**src/rtl/fifo_stream_reader_pkg.sv**
```systemverilog
// Shared constants and sizing helpers for the FIFO stream reader and its output buffer.
package fifo_stream_reader_pkg;

   localparam int unsigned DefaultDataW = 8;

   // Bits needed to count 0..depth inclusive.
   function automatic int unsigned cnt_width(input int unsigned depth);
      return $clog2(depth + 1);
   endfunction

   // Bits needed to index depth entries, never less than one.
   function automatic int unsigned ptr_width(input int unsigned depth);
      return (depth > 1) ? $clog2(depth) : 1;
   endfunction

endpackage

```
**src/rtl/stream_reg_buffer.sv**
```systemverilog
// Circular register buffer with push/pop/count and a register-sourced head.
// Usable as a generic skid buffer; any depth, including non-powers of two.
module stream_reg_buffer
   import fifo_stream_reader_pkg::*;
#(
   parameter type         T     = logic [DefaultDataW-1:0],
   parameter int unsigned Depth = 3
) (
   input  logic                       clk,
   input  logic                       rst,
   input  logic                       push_i,
   input  T                           push_data_i,
   input  logic                       pop_i,
   output logic                       valid_o,
   output T                           head_o,
   output logic [$clog2(Depth+1)-1:0] count_o
);

   localparam int unsigned CntW = cnt_width(Depth);
   localparam int unsigned PtrW = ptr_width(Depth);

   T                mem_q [Depth];
   logic [PtrW-1:0] wr_ptr_q, wr_ptr_d;
   logic [PtrW-1:0] rd_ptr_q, rd_ptr_d;
   logic [CntW-1:0] count_q, count_d;
   logic            do_pop;

   function automatic logic [PtrW-1:0] ptr_next(input logic [PtrW-1:0] p);
      return (p == PtrW'(Depth - 1)) ? '0 : p + PtrW'(1);
   endfunction

   // Pointer and count update; a pop on an empty buffer is ignored.
   always_comb begin
      do_pop   = pop_i && (count_q != '0);
      wr_ptr_d = push_i ? ptr_next(wr_ptr_q) : wr_ptr_q;
      rd_ptr_d = do_pop ? ptr_next(rd_ptr_q) : rd_ptr_q;
      count_d  = count_q;
      case ({push_i, do_pop})
         2'b10:   count_d = count_q + CntW'(1);
         2'b01:   count_d = count_q - CntW'(1);
         default: count_d = count_q;
      endcase
   end

   always_ff @(posedge clk) begin
      if (rst) begin
         wr_ptr_q <= '0;
         rd_ptr_q <= '0;
         count_q  <= '0;
      end else begin
         wr_ptr_q <= wr_ptr_d;
         rd_ptr_q <= rd_ptr_d;
         count_q  <= count_d;
      end
   end

   // Payload storage carries no reset; validity is tracked by count_q alone.
   always_ff @(posedge clk) begin
      if (push_i) begin
         mem_q[wr_ptr_q] <= push_data_i;
      end
   end

   // Upstream credit accounting must never push into a full buffer.
   always_ff @(posedge clk) begin
      if (!rst) begin
         assert (!(push_i && (count_q == CntW'(Depth))));
      end
   end

   assign valid_o = (count_q != '0);
   assign head_o  = mem_q[rd_ptr_q];
   assign count_o = count_q;

endmodule

```
**src/rtl/fifo_stream_reader.sv**
```systemverilog
// Drains a sync FIFO into a valid/ready stream: credit-gated read issue, read-latency
// tracking, and a registered output buffer with no combinational path from out_ready.
module fifo_stream_reader
   import fifo_stream_reader_pkg::*;
#(
   parameter type         T           = logic [DefaultDataW-1:0],
   parameter int unsigned ReadLatency = 1,
   parameter int unsigned SkidDepth   = 3
) (
   input  logic                           clk,
   input  logic                           rst,
   input  logic                           fifo_empty,
   output logic                           fifo_re,
   input  T                               fifo_r_data,
   output logic                           out_valid,
   input  logic                           out_ready,
   output T                               out_data,
   output logic [$clog2(SkidDepth+1)-1:0] occupancy
);

   localparam int unsigned CntW = cnt_width(SkidDepth);
   localparam int unsigned SumW = CntW + 1;

   logic fifo_re_c;
   logic inflight;
   logic capture;
   T     capture_data;
   logic pop;

   generate
      if (ReadLatency == 0) begin : g_lat0
         // Data arrives in the issue cycle, so nothing is ever in flight.
         assign inflight     = 1'b0;
         assign capture      = fifo_re_c;
         assign capture_data = fifo_r_data;
      end else begin : g_lat1
         logic inflight_q, inflight_d;

         always_comb begin
            inflight_d = fifo_re_c;
         end

         always_ff @(posedge clk) begin
            if (rst) begin
               inflight_q <= 1'b0;
            end else begin
               inflight_q <= inflight_d;
            end
         end

         assign inflight     = inflight_q;
         assign capture      = inflight_q;
         assign capture_data = fifo_r_data;
      end
   endgenerate

   // Credit uses the registered count only, so a pop this cycle is not credited yet.
   always_comb begin
      fifo_re_c = !rst && !fifo_empty &&
                  ((SumW'(occupancy) + SumW'(inflight)) < SumW'(SkidDepth));
      pop       = out_valid && out_ready;
   end

   assign fifo_re = fifo_re_c;

   always_ff @(posedge clk) begin
      if (!rst) begin
         assert (!(fifo_re_c && fifo_empty));
      end
   end

   stream_reg_buffer #(
      .T     (T),
      .Depth (SkidDepth)
   ) u_buf (
      .clk         (clk),
      .rst         (rst),
      .push_i      (capture),
      .push_data_i (capture_data),
      .pop_i       (pop),
      .valid_o     (out_valid),
      .head_o      (out_data),
      .count_o     (occupancy)
   );

endmodule

```
**config.mk**
```make
export PLATFORM = asap7
export DESIGN_NAME = fifo_stream_reader
export DESIGN_NICKNAME = d
export VERILOG_FILES = /design/src/rtl/fifo_stream_reader_pkg.sv /design/src/rtl/stream_reg_buffer.sv /design/src/rtl/fifo_stream_reader.sv
export SDC_FILE = /design/constraint.sdc
export NUM_CORES = 1
export LEC_CHECK = 0
export BUFFER_PORTS_ARGS = -buffer_cell BUFx2_ASAP7_75t_R
export CAP_MARGIN = 20
export CORE_ASPECT_RATIO = 0.6
export CORE_MARGIN = 3
export CORE_UTILIZATION = 57
export CORNER = BC
export DETAILED_ROUTE_END_ITERATION = 6
export PLACE_DENSITY = 0.78
export SLEW_MARGIN = 20
export SYNTH_ARGS = -nofsm -noshare
export SYNTH_HDL_FRONTEND = slang
export SYNTH_HIERARCHICAL = 1
export SYNTH_MINIMUM_KEEP_SIZE = 0
export SYNTH_SLANG_ARGS = --single-unit
```
**constraint.sdc**
```tcl
# times in ps, capacitances in fF
create_clock -name clk -period 250 [get_ports clk]
set_input_delay 37.5 -clock clk [delete_from_list [all_inputs] [get_ports clk]]
set_output_delay 37.5 -clock clk [all_outputs]
set_load 10 [all_outputs]
```
==> summary.md, run 1 <==
| Metric | Value |
|---|---|
| Slew Limit Fails | 0 |
| Post-DP HPWL | around 280 um |
| Placed cell area | 22.9 um^2 |
| Clock latency on the worst-skew pair | about 38 ps |
| Ys Warns | 33 |
| Endpoints failing setup | 0 |
| Outcome | finished, final reports clean |
| Vias | 1308 |
| CTS clk-pin slew, worst paths | 24 ps |
| # placed instances | 211 |
| PD cells | ~24000 mW/mm^2 |
| DRT antenna net count | 0 |
| Setup TNS Final | 0 ps |
| Crit-path max FO | 16 |
| Post-cts gate resize count | 0 |
| Total Routed Length | roughly 360 um |
| IO Count | 24 |
| Max_slew headroom | around two thirds |
| Clk sinks | 33 |
| Max Root-Sink Buffers | 2 |
| GR Util All Layers | under 10% |
| Initial Util | 63.9% |
| Netlist cell types | 20 |
| Global-route wire length before repair | roughly 600 um |
| Synth Cell Area | 22.1 um^2 |
| Final instance area | 23.7 um^2 |
| Non-Filler Instances | 219 |
| DRT Pass-1 Iters | 4 |
| WL/cell | between 1.5 and 2 um |
| Final Skew | 3.13 ps |
| Port buffer count | 23 |
| Core Area | 34.5 um^2 |
| RSZ-0062 raised after global routing | no |
| Chip height | 10.8 um |
| TritonCTS clock tree | built |
| Area grow syn2layout | 7.27% |
| Clock root buffer | BUFx2 |
| Fin crit period | roughly 230 ps |
| Drc violations | 0 |
| Crit. End Element | primary output |
| Die Area | approximately 150 um^2 |
| # rows | 16 |
| Crit path DAT | a little under 200 ps |
| GRT Residual Overflow | 0 |
| Number of antenna diodes | 0 |
| Setup CP Type | reg2out |
| LEAKAGE | 0.0135 uW |
| Largest net degree at the start of global routing | 18 |
| Placer Congestion | 0.521 |
| Yosys reg bits | 33 |
| Mean area per synthesized cell | 0.131 um^2 |
| Initial DRC count | 20 |
| Cells after Synth | 168 |
| Max-cap viol count | 0 |
| Fin crit share | 93.9% |
| Critical path data required time | 213 ps |
| Hold Path Class | in2reg |
| Filler cell count | 193 |
| Proportion of layout cells with a drive suffix above 1 | 28.3% |
| Die width | 14.0 um |
| VDD IR max | 0.00570 V |
| Startpoint Class | flip-flop |
| Fin. Hold Viols | 0 |
| Via density | 5.97 |
| Post-CTS Hold Buffers | 0 |
| TritonCTS buffer count | 5 |
| Setup Fix Bufs, Post-CTS | 0 |
| Sequential-to-total area share from yosys stat | 43.6% |
| Vias in the first global route | around 1200 |
| Net Count, Synth | 180 |
| Slew @ Worst Pin | 111 ps |
| H-tree Lvls | 2 |
| Nets@finish | 198 |
| Achievable frequency | roughly 4300 MHz |
==> logic make-up (layout without fill, tap and decap cells) <==
kind of cell	count (synthesis)	count (layout)	share of synthesized area (%)
buffers and inverters	28	47	11.2
and+or+nand+nor	57	57	23.5
DFF	33	33	43.6
xor gates and xnor gates	1	1	0.793
AOI/OAI and AO/OA	49	49	20.9
==> state kept, by name (all words and copies together), names as in the netlist, named ones only <==
signal,flops
u_buf/count_o,2
capture,1
u_buf/rd_ptr_q,2
u_buf/wr_ptr_q,2
u_buf/mem_q,24
==> path summary, 6_finish.rpt <==
path              cells after the start                 to         startpoint  slack, ps
hold / removal                        2            capture                rst          7
hold reg to reg                       2  u_buf/mem_q[1][5]  u_buf/mem_q[1][5]         51
setup / recovery                      4        out_data[0]          flip-flop         15
setup reg to reg                      6   u_buf/count_o[0]   u_buf/count_o[1]         63
==> area by class of cell <==
| type | count | area, um^2 | area share (%) |
|---|---|---|---|
| clock buffers | 6 | 0.598 | 2.53 |
| multi-input cells | 107 | 9.96 | 42.1 |
| flip-flops and latches | 33 | 9.62 | 40.7 |
| repair buffers | 23 | 1.68 | 7.09 |
| well taps | 32 | 0.933 | 3.94 |
| inverters | 16 | 0.729 | 3.08 |
| clock inverters | 2 | 0.146 | 0.616 |
==> cell usage after synthesis <==
| library cell | instances | area share (%) |
|---|---|---|
| AO21x2 | 4 | 1.9 |
| BUFx12f | 3 | 3.6 |
| AND2x2 | 2 | 0.79 |
| INVx3 | 1 | 0.33 |
| AND4x1 | 3 | 1.4 |
| OR3x1 | 1 | 0.40 |
| INVx1 | 15 | 3.0 |
| OA21x2 | 14 | 6.5 |
| BUFx6f | 4 | 2.6 |
| OR2x2 | 1 | 0.40 |
| BUFx3 | 1 | 0.40 |
| NAND2x1 | 11 | 4.4 |
| AOI21x1 | 2 | 1.1 |
| XNOR2x1 | 1 | 0.79 |
| AND3x1 | 3 | 1.2 |
| DFFHQNx1 | 33 | 44 |
| NOR3x1 | 2 | 1.5 |
| AO21x1 | 29 | 12 |
| BUFx2 | 4 | 1.3 |
| NOR2x1 | 34 | 13 |
==> cells in the final DEF, fill, tap and decap left out <==
cell type and instances:
OR3x1 1, INVx1 15, NOR3x1 2, OR2x2 1
DFFHQNx1 33, AND2x2 2, NAND2x1 11, BUFx12 1
AOI21x1 2, AND4x1 3, BUFx2 28, AO21x2 4
AO21x1 29, INVx3 3, XNOR2x1 1, OA21x2 14
AND3x1 3, NOR2x1 34
==> worst max-delay path: stages, from the launching register on <==
cell and delay (ps):
DFFHQNx1 78, NAND2x1 19, OA21x2 18, AO21x1 14
BUFx2 26
==> per-layer routing <==
layer / vias up / global-route usage [%] / part of all wire, % / wire [um]
M6: 0 / 0 / 0 / 0
M3: 66 / 5.32 / 41 / 148
M1: 570 / - / - / -
M4: 19 / 2.29 / 13 / 47
M5: 0 / 1.13 / 4.7 / 17
M2: 653 / 6.42 / 41 / 148
M7: - / 0 / 0 / 0
==> per-stage QoR <==
step                      utilization, %  setup slack [ps]  total power [uW]  hold slack, ps
after floorplan                        -              31.6               424            33.5
after detailed placement            66.4              59.4               446            49.5
after global routing                68.5              7.19               583            5.15
after CTS                           68.5              15.1               570            6.13
final                               68.5              15.3               567            6.68
after global placement              66.4              59.9               443            48.8
==> report_power, final <==
group	switching [uW]	leakage, uW	internal (uW)
clock network	71.8	0.000544	58.3
registers	27.5	0.00529	251
logic	85.2	0.00767	72.9
Note: power is estimated with default switching activity, not from simulation.
==> run 2, diff against run 1 <==
CORE_UTILIZATION = 30   (was 57)
HOLD_SLACK_MARGIN = 6.0   (was not set)
PLACE_DENSITY = 0.46   (was 0.78)
clock period = 230 ps   (was 250 ps; I/O delays follow)
==> summary.md, run 2 (synthesized netlist as in run 1, its figures left out) <==
| Metric | Value |
|---|---|
| Core Area | 68.4 um^2 |
| Setup CP Type | reg2out |
| Slew Limit Fails | 0 |
| Vias | 1385 |
| Startpoint Class | flip-flop |
| Max Root-Sink Buffers | 2 |
| Clock latency on the worst-skew pair | about 40 ps |
| DRT Pass-1 Iters | 3 |
| Commonest non-fill, non-tap cell in the layout | NOR2x1 |
| Slew @ Worst Pin | approximately 110 ps |
| RSZ-0062 raised after global routing | no |
| Nets@finish | 202 |
| Initial DRC count | 33 |
| Max-cap viol count | 0 |
| Clock root buffer | BUFx4 |
| Fin crit share | between 90% and 100% |
| Critical path data required time | just under 200 ps |
| Number of antenna diodes | 0 |
| Total Routed Length | roughly 400 um |
| Post-DP HPWL | 302 um |
| Global-route wire length before repair | 624 um |
| M2 WL | 173 um |
| Drc violations | 0 |
| Via density | 5.84 |
| Fin. Hold Viols | 0 |
| H-tree Lvls | 2 |
| Final Skew | 1.76 ps |
| Max_slew headroom | roughly 65% |
| Clk sinks | 33 |
| Fin crit period | between 200 and 250 ps |
| IO Count | 24 |
| Endpoints failing setup | 0 |
| M3 routed WL | 174 um |
| GRT Residual Overflow | 0 |
| Largest net degree at the start of global routing | 18 |
| Area grow syn2layout | 10.5% |
| Crit. End Element | primary output |
| Placer Congestion | 0.489 |
| Initial Util | 32.2% |
| Outcome | finished, final reports clean |
| TritonCTS clock tree | built |
| Chip height | 12.6 um |
| TritonCTS buffer count | 5 |
| Proportion of layout cells with a drive suffix above 1 | 29.8% |
| Achievable frequency | 4780 MHz |
| Top reg by flops | u_buf/mem_q |
| CTS clk-pin slew, worst paths | 15 ps |
| GR Util All Layers | ~2.3% |
| Crit-path max FO | 16 |
| Crit path DAT | 175 ps |
| Non-Filler Instances | around 240 |
| Vias in the first global route | roughly 1200 |
| # placed instances | between 200 and 250 |
| Port buffer count | 23 |
| M4 WL | 48 um |
| Setup TNS Final | 0 ps |
| LEAKAGE | 0.0139 uW |
| Largest register FFs | 24 |
| PD cells | approximately 25000 mW/mm^2 |
| DRT antenna net count | 0 |
| VDD IR max | 0.00825 V |
| Hold Path Class | in2reg |
| Die Area | 216 um^2 |
| WL/cell | 1.73 um |
| Most frequent cells in the layout | 34 x NOR2x1, 33 x DFFHQNx1, 29 x AO21x1, 28 x BUFx2, 15 x INVx1 |
| # rows | 23 |
| Die width | between 15 and 20 um |
[run 2: cell types whose count changed in the layout (fill, tap and decap cells not counted)]
cell | before | now
BUFx4 | 0 | 5
BUFx3 | 0 | 2
INVx3 | 3 | 1
BUFx12 | 1 | 0
[run 2: area by class of cell]
class / count / area [um^2]
clock buffer: 8 / 0.729
fill: 328 / 44.0
multi-input combinational: 107 / 9.96
sequential: 33 / 9.62
tap: 46 / 1.34
inverter: 16 / 0.729
timing repair buffer: 27 / 2.00
[run 2: worst paths after layout]
kind / from / to / slack (ps) / depth (start not counted)
setup / recovery: flip-flop / out_data[0] / 21 / 5
hold / removal: fifo_r_data[6] / u_buf/mem_q[2][6] / 9 / 2
setup reg to reg: u_buf/count_o[1] / u_buf/count_o[0] / 48 / 6
hold reg to reg: u_buf/mem_q[1][2] / u_buf/mem_q[1][2] / 51 / 2
[run 2: power by group]
| part | internal (uW) | switching (uW) | leakage (uW) |
|---|---|---|---|
| clock | 68.7 | 72.0 | 0.000511 |
| sequential | 275 | 28.4 | 0.00529 |
| combinational | 80.1 | 93.6 | 0.00807 |
[run 2: worst max-delay path, cell delays in order, from the launching register on]
cell	delay (ps)
DFFHQNx1	35
BUFx3	26
NAND2x1	13
OA21x2	17
AO21x1	13
BUFx2	26
[run 2: metal layers]
metal | track usage [%] | vias to the layer above | part of all wire [%]
M3 | 3.80 | 50 | 42
M1 | - | 578 | -
M6 | 0 | 0 | 0
M7 | 0 | - | 0
M5 | 0.748 | 0 | 3.2
M4 | 1.93 | 21 | 12
M2 | 4.98 | 736 | 42
[run 2: metrics by stage]
stage	hold slack [ps]	worst slack [ps]	area (um^2)	total power, uW	utilization (%)
2_1_floorplan	30.5	11.6	22.1	461	-
3_3_place_gp	46.4	47.7	23.5	482	34.4
3_5_place_dp	46.7	44.7	23.5	484	34.4
4_1_cts	8.14	19.5	24.4	621	35.6
5_1_grt	7.23	13.7	24.4	637	35.6
6_report	8.75	20.8	24.4	617	35.6
[run 2: timing repair]
item	4_1_cts	5_1_grt
setup buffers	0	0
endpoints found under the hold margin	1	0
resized for setup	0	0
hold buffers	2	0
setup endpoints to repair	0	0
==> run 3, diff against run 2 <==
CORE_MARGIN = not set   (was 3)
REMOVE_ABC_BUFFERS = 1   (was not set)
==> summary.md, run 3 (synthesized netlist as in run 1, its figures left out) <==
| Metric | Value |
|---|---|
| Outcome | finished, final reports clean |
| Top reg by flops | u_buf/mem_q |
| Die Area | 113 um^2 |
| Worst path cell trace | BUFx3, NAND2x1, OA21x2, AO21x1, BUFx2 |
| Placer Congestion | 0.504 |
| H-tree Lvls | 2 |
| Final Skew | 1.64 ps |
| DRT Pass-1 Iters | 3 |
| CP top delay family | buffers and inverters |
| R2R Setup Slk | 46 ps |
| Fin. Hold Viols | 0 |
| Achievable frequency | 4850 MHz |
| Post-cts gate resize count | 0 |
| Crit-path max FO | 16 |
| Proportion of layout cells with a drive suffix above 1 | 29.5% |
| Clock root buffer | BUFx4 |
| # rows | 24 |
| Fin crit share | approximately nine tenths |
| Clk sinks | 33 |
| PD cells | 25100 mW/mm^2 |
| Setup TNS Final | 0 ps |
| Drc violations | 0 |
| Number of antenna diodes | 0 |
| Vias | 1296 |
| CP Buf/Inv Count | 2 |
| Worst Reg-to-Reg Cells | 6 |
| WP depth | 5 |
| Via density | 5.45 |
| Total Routed Length | 337 um |
| Slew Limit Fails | 0 |
| Worst path slowest cell | DFFHQNx1 |
| Core Area | 71.4 um^2 |
| Startpoint Class | flip-flop |
| DP Worst Slack | 41.8 ps |
| Largest net degree at the start of global routing | 18 |
| Setup CP Type | reg2out |
| Non-Filler Instances | 238 |
| Area grow syn2layout | 10.6% |
| TritonCTS clock tree | built |
| Hold Path Class | in2reg |
| Die width | 13.1 um |
| Reg-to-Reg Start | u_buf/count_o[1] |
| Critical path data required time | 196 ps |
| Max_slew headroom | 64.6% |
| Vias in the first global route | roughly 1300 |
| Final worst setup slack | 23.7 ps |
| Commonest non-fill, non-tap cell in the layout | NOR2x1 |
| Area of the multi-input gates | roughly 10 um^2 |
| VDD IR max | about 0.0080 V |
| # placed instances | approximately 230 |
| Endpoints failing setup | 0 |
| Most frequent cells in the layout | 34 x NOR2x1, 33 x DFFHQNx1, 29 x AO21x1, 26 x BUFx2, 15 x INVx1 |
| RSZ-0062 raised after global routing | no |
| Initial DRC count | 14 |
| R2R Path End | u_buf/count_o[0] |
| IO Count | 24 |
| Crit path DAT | 172 ps |
| Filler cell count | 365 |
| Max Root-Sink Buffers | 2 |
| TritonCTS buffer count | 5 |
| CTS clk-pin slew, worst paths | 15 ps |
| Fin crit period | ~210 ps |
| Port buffer count | 23 |
| Max-cap viol count | 0 |
| Global-route wire length before repair | a little under 600 um |
| CP Capture Point | out_data[4] |
| GRT Residual Overflow | 0 |
| LEAKAGE | 0.0139 uW |
| Slew @ Worst Pin | about 110 ps |
| Chip height | 8.64 um |
| Nets@finish | just over 200 |
| FF+latch area | 9.62 um^2 |
| CP max stage delay | 35 ps |
| Clock latency on the worst-skew pair | 40 ps |
| DRT antenna net count | 0 |
| Largest register FFs | 24 |
| Post-DP HPWL | 242 um |
| Initial Util | between 30 and 40% |
| GR Util All Layers | between 4 and 5% |
| Crit. End Element | primary output |
| WL/cell | 1.42 um |
-- run 3: final cells by class --
type | count | share of cell area, %
repair buffers | 27 | 8.18
multi-input cells | 107 | 40.8
inverters | 16 | 2.99
clock buffers | 7 | 2.87
well taps | 48 | 5.73
flip-flops and latches | 33 | 39.4
-- run 3: report_power, final --
group          internal, uW  switching, uW  leakage, uW
combinational          80.1           92.1      0.00807
sequential              275           28.2      0.00529
clock                  68.1           69.4     0.000511
-- run 3: how the worst min path moves through the flow --
stage                   start                end  slack [ps]  cells past startpoint
5_1_grt        fifo_r_data[0]  u_buf/mem_q[1][0]           8                      2
6_report       fifo_r_data[7]  u_buf/mem_q[0][7]           9                      2
2_1_floorplan             rst            capture          31                      1
3_3_place_gp              rst            capture          46                      2
4_1_cts        fifo_r_data[7]  u_buf/mem_q[0][7]           9                      2
3_5_place_dp              rst            capture          46                      2
-- run 3: per-stage QoR --
stage                     area, um^2  utilization, %  power, uW  hold slack (ps)
after detailed placement        23.6            33.0        482             46.4
final                           24.4            34.2        612             9.44
after CTS                       24.4            34.2        617             8.57
after global routing            24.4            34.2        632             7.87
after global placement          23.6            33.0        480             45.9
after floorplan                 20.3               -        453             30.5
-- run 3: repair_timing --
action,CTS,global route
setup buffers,0,0
hold buffers,2,0
hold endpoints to repair,1,0
endpoints found under the setup margin,0,0
-- run 3: metal layers --
| metal | part of all wire (%) | up-vias | global-route usage [%] | routed length (um) |
|---|---|---|---|---|
| M7 | 0 | - | 0 | 0 |
| M6 | 0 | 0 | 0 | 0 |
| M5 | 5.0 | 0 | 1.84 | 17 |
| M4 | 8.0 | 17 | 1.95 | 27 |
| M3 | 41 | 50 | 6.97 | 139 |
| M2 | 45 | 651 | 9.38 | 152 |
| M1 | - | 578 | - | - |
